File: config.mk
export PLATFORM = ihp-sg13g2
export DESIGN_NAME = polyeta_unpack_stream
export DESIGN_NICKNAME = d
export VERILOG_FILES = /design/src/rtl/polyeta_pkg.sv /design/src/rtl/polyeta_lane_decode.sv /design/src/rtl/polyeta_unpack_stream.sv
export SDC_FILE = /design/constraint.sdc
export NUM_CORES = 1
export LEC_CHECK = 0
export BUFFER_PORTS_ARGS = -buffer_cell sg13g2_buf_1
export CELL_PAD_IN_SITES_DETAIL_PLACEMENT = 0
export CELL_PAD_IN_SITES_GLOBAL_PLACEMENT = 1
export CORE_AREA = 20 20 260 263
export DETAILED_ROUTE_END_ITERATION = 10
export DIE_AREA = 0 0 280 283
export HOLD_SLACK_MARGIN = 0.12
export PLACE_DENSITY = 0.64
export SYNTH_ARGS = -nofsm -noshare
export SYNTH_HDL_FRONTEND = slang
export SYNTH_HIERARCHICAL = 1
export SYNTH_SLANG_ARGS = --single-unit
File: constraint.sdc
create_clock -name clk -period 4.9 [get_ports clk]
set_clock_uncertainty 0.15 [all_clocks]
set_input_delay 0.49 -clock clk [delete_from_list [all_inputs] [get_ports clk]]
set_output_delay 0.49 -clock clk [all_outputs]
set_load 0.02 [all_outputs]
File: src/rtl/polyeta_pkg.sv
// Shared constants and FSM encoding for the Dilithium eta-polynomial unpacker.
package polyeta_pkg;
  localparam int N          = 256;
  localparam int ETA2       = 2;
  localparam int ETA4       = 4;
  localparam int BITS_ETA2  = 3;
  localparam int BITS_ETA4  = 4;
  localparam int BYTES_ETA2 = 96;
  localparam int BYTES_ETA4 = 128;
  localparam int COEFF_W    = 32;

  typedef enum logic [1:0] {
    IDLE = 2'd0,
    RUN  = 2'd1,
    DONE = 2'd2
  } state_t;
endpackage

File: src/rtl/polyeta_lane_decode.sv
// One coefficient lane: coeff = ETA - t, as a 32-bit two's-complement value.
module polyeta_lane_decode
  import polyeta_pkg::*;
(
  input  logic [3:0]         t,
  input  logic               eta4,
  output logic [COEFF_W-1:0] coeff
);
  assign coeff = (eta4 ? COEFF_W'(ETA4) : COEFF_W'(ETA2)) - COEFF_W'(t);
endmodule

File: src/rtl/polyeta_unpack_stream.sv
// Streaming eta-polynomial unpacker: IN_W-bit packed beats in, LANES signed coefficients out.
// Define POLYETA_RANGE_CHECK_EN to add the sticky err output for out-of-range t values.
module polyeta_unpack_stream
  import polyeta_pkg::*;
#(
  parameter int IN_W  = 64,
  parameter int LANES = 4
) (
  input  logic                    clk,
  input  logic                    rst,
  input  logic                    start,
  input  logic                    eta4,
  output logic                    busy,
  output logic                    done,
  input  logic                    in_valid,
  output logic                    in_ready,
  input  logic [IN_W-1:0]         in_data,
  output logic                    out_valid,
  input  logic                    out_ready,
  output logic [COEFF_W*LANES-1:0] out_coeffs,
  output logic [7:0]              out_index,
  output logic                    out_last
`ifdef POLYETA_RANGE_CHECK_EN
  ,
  output logic                    err
`endif
);
  localparam int BUF_W = IN_W + BITS_ETA4 * LANES;
  localparam int FW    = $clog2(BUF_W + 1);
  localparam int BLW   = $clog2(BYTES_ETA4 * 8 / IN_W + 1);

  state_t                         state_q, state_n;
  logic                           eta4_q;
  logic [BUF_W-1:0]               buf_q, buf_n, buf_sh;
  logic [FW-1:0]                  fill_q, fill_n, base, drain;
  logic [BLW-1:0]                 beats_left_q;
  logic [7:0]                     idx_q;
  logic                           run, in_fire, out_fire, start_ok;
  logic [LANES-1:0][3:0]          lane_t;
  logic [LANES-1:0][COEFF_W-1:0]  lane_coeff;

  assign run      = (state_q == RUN);
  assign start_ok = (state_q == IDLE) && start;
  assign drain    = eta4_q ? FW'(BITS_ETA4 * LANES) : FW'(BITS_ETA2 * LANES);

  // Ready depends only on registered state: room for a whole beat behind current fill.
  assign in_ready  = run && (beats_left_q != '0) && (fill_q <= FW'(BUF_W - IN_W));
  assign out_valid = run && (fill_q >= drain);
  assign in_fire   = in_valid && in_ready;
  assign out_fire  = out_valid && out_ready;

  assign busy       = run;
  assign done       = (state_q == DONE);
  assign out_index  = idx_q;
  assign out_last   = out_valid && (idx_q == 8'(N - LANES));
  assign out_coeffs = out_valid ? lane_coeff : '0;

  for (genvar j = 0; j < LANES; j++) begin : g_lane
    assign lane_t[j] = eta4_q ? buf_q[BITS_ETA4*j +: BITS_ETA4]
                              : {1'b0, buf_q[BITS_ETA2*j +: BITS_ETA2]};
    polyeta_lane_decode u_dec (
      .t     (lane_t[j]),
      .eta4  (eta4_q),
      .coeff (lane_coeff[j])
    );
  end

  always_comb begin
    state_n = state_q;
    case (state_q)
      IDLE:    if (start) state_n = RUN;
      RUN:     if (out_fire && out_last) state_n = DONE;
      DONE:    state_n = IDLE;
      default: state_n = IDLE;
    endcase
  end

  // Bits above fill are always zero, so a new beat can simply be OR-ed in at the new base.
  always_comb begin
    buf_sh = buf_q;
    base   = fill_q;
    if (out_fire) begin
      buf_sh = buf_q >> drain;
      base   = fill_q - drain;
    end
    buf_n  = buf_sh;
    fill_n = base;
    if (in_fire) begin
      buf_n  = buf_sh | (BUF_W'(in_data) << base);
      fill_n = base + FW'(IN_W);
    end
  end

  always_ff @(posedge clk) begin
    if (rst) begin
      state_q      <= IDLE;
      eta4_q       <= 1'b0;
      buf_q        <= '0;
      fill_q       <= '0;
      beats_left_q <= '0;
      idx_q        <= '0;
    end else begin
      state_q <= state_n;
      if (start_ok) begin
        eta4_q       <= eta4;
        beats_left_q <= eta4 ? BLW'(BYTES_ETA4 * 8 / IN_W) : BLW'(BYTES_ETA2 * 8 / IN_W);
        buf_q        <= '0;
        fill_q       <= '0;
        idx_q        <= '0;
      end else begin
        buf_q  <= buf_n;
        fill_q <= fill_n;
        if (in_fire)  beats_left_q <= beats_left_q - 1'b1;
        if (out_fire) idx_q <= idx_q + 8'(LANES);
      end
    end
  end

`ifdef POLYETA_RANGE_CHECK_EN
  logic [LANES-1:0] lane_bad;
  logic             err_q;

  for (genvar j = 0; j < LANES; j++) begin : g_chk
    assign lane_bad[j] = lane_t[j] > (eta4_q ? 4'd8 : 4'd4);
  end

  always_ff @(posedge clk) begin
    if (rst)                         err_q <= 1'b0;
    else if (start_ok)               err_q <= 1'b0;
    else if (out_fire && |lane_bad)  err_q <= 1'b1;
  end

  assign err = err_q;
`endif
endmodule

==> reports/metrics.cfg, run 1 <==
[synth]
synthCells=1402
synth_xor_xnor_area_share_pct=2.16
yosysUniqueCellTypes=34
yosys.area.top_type=dfrbpq_1
ys_top_cells_by_area=dfrbpq_1, and2_1, mux2_1
synthMuxAreaShare_pct=14.7
synth_compound_area_share_pct=19.1
synth_ff_type=dfrbpq_1
yosys_register_bits=99
synth_simple_gate_area_share_pct=25.9
syn-cell-area_um2=18100
synth_area_per_cell_um2=12.9
synth_comb_area_leader=simple AND/OR/NAND/NOR gates
yosysSeqAreaShare_pct=26.7
synth_top_cell_area_share_pct=26.7
ys_warn_count=7

[placed_design]
hpwl_um=45600
io_buffer_count=208
globalplace.congestion=0.527
pre_cts_ws_ns=1.52

[setup_path]
cpMostUsedCell=buf_1
critPathMaxFanout=8
cp-end-kind=output port
critical_path_buf_inv_count=7
slowest_stage=buf_1
crit_type=reg2out
path_cells=buf_1 -> buf_1 -> buf_1 -> buf_1 -> mux2_1 -> o21ai_1 -> a22oi_1 -> or2_1 -> buf_1 -> buf_1 -> and2_1 -> buf_1
crit_path_start_kind=register
cp.arrival_ns=2.55
cp_top_family=buffers and inverters
cpPeakStageDelay_ns=0.24
crit_required_ns=4.26

[hold_path]
min_path_type=reg2reg

[cells_and_area]
insertedDiodeCount=0
final_cell_mix=buf_1, and2_1, a21oi_1
post-route-util_pct=35.7
multiInputGateArea_um2=11200
n_fill_cell=3879
syn2layout_area_growth_pct=12.3
seqCellArea_um2=4850
final_common_cell=buf_1
finalNetCount=1720
drive_gt1_share_pct=1.32

[drt]
first_pass_iters=4
wl_per_cell_um=32.8
routed_wl_um=54400
drt_iter0_markers=686
drc=0
vias=10287
ant_nets=0
via_per_inst=6.19

[timing]
period_needed_ns=3.19
maxSlewHeadroom_pct=76.9
fin_crit_sh_pct=65.2
setup_ws_ns=1.71
setup_viol=0
fmax_mhz=313
tightest_slew_ns=0.578
maxSlewViolCount=0
finalSetupTns_ns=0
drv_fanout=1
rsz0062_at_grt=no
finalHoldViolations=0
hold_ws_ns=0.151

[clock_tree]
path_clk_slew_ns=0.03
cts_inserted_buffers=17
post_cts_resized=0
clockRootBuffer=buf_8
cts_tree=done
cts_setup_buffers=0
cts_sinks=99
clockBufferDepth=2
ctsHoldBuffers=0
clock_latency_ns=0.31
htree_levels=4

[grt]
grt_max_degree=17
grtUsageTotal_pct=8.86
antenna_found_initial=0
overflow=0
grt_pass1_wl_um=79400
grt_pass1_vias=10294

[floorplan]
core_area_um2=57000
placementRows=63
taps=0
die_y_um=283
start_util_pct=31.8
ios=211
dieArea_um2=79200
die_w_um=280

[pwr]
p_clk_share_pct=36.8
p_sw_mw=0.437
p_int_mw=1.69
p_sw_share_pct=20.5
pwr-share-comb_pct=10.6
irDropWorstVdd_uv=1710
leakagePower_nw=2340
power_density_nw_per_um2=104
power_frac_seq_pct=52.7

[job]
max_cap_violations=0

[outcome]
failed_checks=max-fanout violations
outcome=complete, but fails checks

-- metrics by stage --
| step | std cells | total power, mW | cell area, µm² |
|---|---|---|---|
| floorplan | 1501 | 1.27 | 18900 |
| global placement | 1631 | 1.35 | 19500 |
| detailed placement | 1631 | 1.35 | 19500 |
| CTS | 1661 | 2.13 | 20400 |
| global route | 1661 | 2.19 | 20400 |
| finish | 1661 | 2.13 | 20400 |
-- synthesized netlist by cell type (3+ instances only) --
cell      number
a21oi_1      139
or2_1         11
nand3_1       37
nor3_1        15
nand4_1       10
nand2_1      119
mux4_1        21
mux2_1       102
buf_2         18
xor2_1        12
buf_4         13
o21ai_1      116
dfrbpq_1      99
xnor2_1       15
a21o_1        12
and2_1       208
nand2b_1      22
inv_1         20
nor2_1       109
nor2b_1       10
nand3b_1       3
buf_8          8
a221oi_1      46
a22oi_1       30
buf_1        193
-- cells by family (layout without fill, tap and decap cells) --
logic type / Yosys count / count (layout)
simple gates: 555 / 555
compound gates: 343 / 343
buf+inv: 252 / 412
mux: 124 / 124
flops: 99 / 99
xor+xnor: 27 / 27
other cells: 2 / 101
-- tightest hold or removal path, cell delays in order, from the launching register on --
cell      delay [ns]
dfrbpq_1        0.18
nand3_1         0.04
a21oi_1         0.05
-- flip-flops by register name (all words and copies together), names as in the netlist --
name          cells
out_index         6
eta4_q            1
buf_q            80
state_q           2
fill_q            5
beats_left_q      5
-- power by group through the flow --
stage	clock, mW	sequential (mW)	combinational [mW]
after floorplan	0	1.13	0.143
after global placement	0	1.13	0.220
after detailed placement	0	1.13	0.220
after CTS	0.790	1.12	0.221
after global routing	0.820	1.12	0.246
final	0.781	1.12	0.224
-- per-layer routing --
layer,wire length [µm],GRT usage (%),share of wire (%)
Metal2,27800,21.6,51
Metal3,24600,14.4,45
Metal4,1940,0.102,3.6
Metal5,0,0,0
-- area by class of cell --
type                    instances  share of cell area, %
tie cells                     101                   3.60
multi-input cells            1049                   55.1
clock buffers                  17                   3.68
clock inverters                13                  0.348
inverters                      20                  0.535
repair buffers                362                   12.9
flip-flops and latches         99                   23.8
-- worst paths after layout --
| check | start | endpoint | slack (ns) | depth (start not counted) |
|---|---|---|---|---|
| setup / recovery | eta4_q | out_coeffs[86] | 1.71 | 12 |
| hold / removal | beats_left_q[4] | beats_left_q[4] | 0.15 | 2 |
| setup reg to reg | state_q[1] | buf_q[12] | 1.79 | 12 |
| hold reg to reg | beats_left_q[4] | beats_left_q[4] | 0.15 | 2 |
Power figures use the tool's default switching activity.
==> inputs of run 2 (changes only) <==
--- a/config.mk
+++ b/config.mk
@@ -12,7 +12,7 @@
 export DETAILED_ROUTE_END_ITERATION = 10
 export DIE_AREA = 0 0 280 283
 export HOLD_SLACK_MARGIN = 0.12
-export PLACE_DENSITY = 0.64
+export PLACE_DENSITY = 0.67
 export SYNTH_ARGS = -nofsm -noshare
 export SYNTH_HDL_FRONTEND = slang
 export SYNTH_HIERARCHICAL = 1
==> constraint.sdc (replaced) <==
create_clock -name clk -period 2.9 [get_ports clk]
set_clock_uncertainty 0.15 [all_clocks]
set_input_delay 0.29 -clock clk [delete_from_list [all_inputs] [get_ports clk]]
set_output_delay 0.29 -clock clk [all_outputs]
set_load 0.02 [all_outputs]
==> reports/metrics.cfg, run 2 (synthesized netlist as in run 1, its figures left out) <==
[pwr]
p_sw_share_pct=20.4  ; -0.16 points
power.total_mw=3.59  ; +69%
power_density_nw_per_um2=174  ; +66%
pwr-share-comb_pct=10.8  ; +0.2 points
p_int_mw=2.86  ; +69%
leakagePower_nw=2330  ; -0.52%
irDropWorstVdd_uv=6560  ; +280%
p_sw_mw=0.732  ; +68%
p_clk_share_pct=36.5  ; -0.3 points
power_frac_seq_pct=52.7  ; about the same

[timing]
drv_fanout=1  ; unchanged
period_needed_ns=2.63
maxSlewHeadroom_pct=78.6  ; +1.7 points
hold_ws_ns=0.152  ; +0.00105 ns
setup_viol=0  ; unchanged
tightest_slew_ns=0.536  ; -0.0427 ns
maxSlewViolCount=0  ; unchanged
finalHoldViolations=0  ; unchanged
setup_ws_ns=0.275  ; -1.43 ns
finalSetupTns_ns=0  ; unchanged
rsz0062_at_grt=no
fmax_mhz=381
fin_crit_sh_pct=90.5

[cells_and_area]
largest_reg_flops=80  ; unchanged
syn2layout_area_growth_pct=14.0
drive_gt1_share_pct=2.25  ; +0.93 points
final_common_cell=buf_1
n_fill_cell=3848  ; -0.80%
top_register=buf_q
finalNetCount=1748  ; +1.6%
insertedDiodeCount=0  ; unchanged
final_cell_mix=buf_1, and2_1, a21oi_1
post-route-util_pct=36.3  ; +0.56 points

[drt]
wl_per_cell_um=32.4  ; -1.1%
vias=10404  ; +1.1%
drt_iter0_markers=781  ; +14%
first_pass_iters=5  ; +1
drc=0  ; unchanged
ant_nets=0  ; unchanged
routed_wl_um=54700  ; +0.56%
via_per_inst=6.16  ; -0.54%

[clock_tree]
clockRootBuffer=buf_8
clock_latency_ns=0.31  ; about the same
clockBufferDepth=2  ; unchanged
path_clk_slew_ns=0.03  ; about the same
cts_tree=done
cts_inserted_buffers=17  ; unchanged
htree_levels=4  ; unchanged
cts_sinks=99  ; unchanged

[setup_path]
cp-end-kind=output port
slowest_stage=mux2_1
cp_top_family=buffers and inverters
path_cells=buf_2 -> buf_2 -> buf_1 -> mux2_1 -> o21ai_1 -> a22oi_1 -> or2_1 -> buf_1 -> buf_1 -> and2_1 -> buf_1
critical_path_buf_inv_count=6  ; -1
critPathMaxFanout=8  ; unchanged
cpPeakStageDelay_ns=0.24  ; about the same
crit_path_start_kind=register
cp.arrival_ns=2.19  ; -0.36 ns
crit_type=reg2out
crit_required_ns=2.46  ; -1.80 ns
r2r-end=buf_q[65]
cpMostUsedCell=buf_1
reg2reg_from=state_q[0]
rr_worst_depth=10  ; -2
r2r_slack_ns=0.44  ; -1.35 ns

[floorplan]
die_w_um=280  ; unchanged
ios=211  ; unchanged
taps=0  ; unchanged
die_y_um=283  ; unchanged
start_util_pct=31.8  ; unchanged
dieArea_um2=79200  ; unchanged
placementRows=63  ; unchanged
core_area_um2=57000  ; unchanged

[placed_design]
globalplace.congestion=0.537  ; +1.9%
io_buffer_count=208  ; unchanged
pre_cts_ws_ns=0.359  ; -1.16 ns
hpwl_um=46100  ; +1.0%

[grt]
overflow=0  ; unchanged
antenna_found_initial=0  ; unchanged
grt_max_degree=17  ; unchanged
grt_pass1_vias=10462  ; +1.6%
grt_pass1_wl_um=80100  ; +0.99%
grtUsageTotal_pct=8.90  ; +0.038 points

[hold_path]
holdCritStartpoint=in_data[0]
holdPathEnd=buf_q[0]
min_path_type=in2reg
hold-path-cell-count=3  ; +1

[job]
max_cap_violations=0  ; unchanged

[outcome]
failed_checks=max-fanout violations
outcome=complete, but fails checks

-- run 2: changes by cell type in the layout (fill, tap and decap cells not counted) --
cell,previous run,this run
buf_2,0,13
buf_8,1,4
dlygate4sd3_1,0,5
buf_1,362,369
-- run 2: per-stage QoR --
| step | cells | area [µm²] |
|---|---|---|
| 2_1_floorplan | 1501 | 18900 |
| 3_3_place_gp | 1654 | 19800 |
| 3_5_place_dp | 1654 | 19800 |
| 4_1_cts | 1689 | 20700 |
| 5_1_grt | 1689 | 20700 |
| 6_report | 1689 | 20700 |
-- run 2: worst max path at each step --
| stage | cells past startpoint | endpoint | startpoint | slack, ns |
|---|---|---|---|---|
| 4_1_cts | 11 | out_coeffs[76] | eta4_q | 0.14 |
| 3_5_place_dp | 11 | buf_q[38] | out_ready | 0.36 |
| 5_1_grt | 11 | out_coeffs[69] | eta4_q | 0.06 |
| 3_3_place_gp | 11 | buf_q[68] | out_ready | 0.41 |
| 6_report | 11 | out_coeffs[76] | eta4_q | 0.27 |
| 2_1_floorplan | 10 | out_coeffs[101] | eta4_q | 0.52 |
-- run 2: layer usage --
metal	routed length, µm	vias up	GRT usage [%]	part of all wire, %
Metal1	-	5283	-	-
Metal2	27500	4846	21.1	50
Metal3	25000	269	14.8	46
Metal4	2150	6	0.315	3.9
Metal5	37	-	0	0.068
-- run 2: power by group through the flow --
stage / logic, mW / clock network, mW / registers [mW]
floorplan: 0.242 / 0 / 1.91
global placement: 0.374 / 0 / 1.91
detailed placement: 0.375 / 0 / 1.91
CTS: 0.380 / 1.34 / 1.89
global route: 0.423 / 1.39 / 1.89
finish: 0.388 / 1.31 / 1.89
-- run 2: worst register-to-register path, stage by stage, from the launching register on --
cell,delay (ns)
dfrbpq_1,0.21
nand3b_1,0.26
buf_2,0.19
nand2b_1,0.23
mux2_1,0.37
buf_8,0.17
buf_8,0.09
mux2_1,0.18
a22oi_1,0.19
nand2_1,0.19
a22oi_1,0.11
-- run 2: area by class of cell --
class	count	area, µm²	area share, %
tie	101	733	3.54
timing repair buffer	390	2950	14.3
clock inverter	13	70.8	0.342
clock buffer	17	749	3.62
multi-input combinational	1049	11200	54.3
sequential	99	4850	23.5
inverter	20	109	0.526
-- run 2: repair_timing --
item                                    in CTS  in global routing
hold buffers                                 5                  0
setup buffers                                0                  0
gates resized for setup                      0                  1
hold endpoints to repair                     7                  0
endpoints found under the setup margin       0                  8
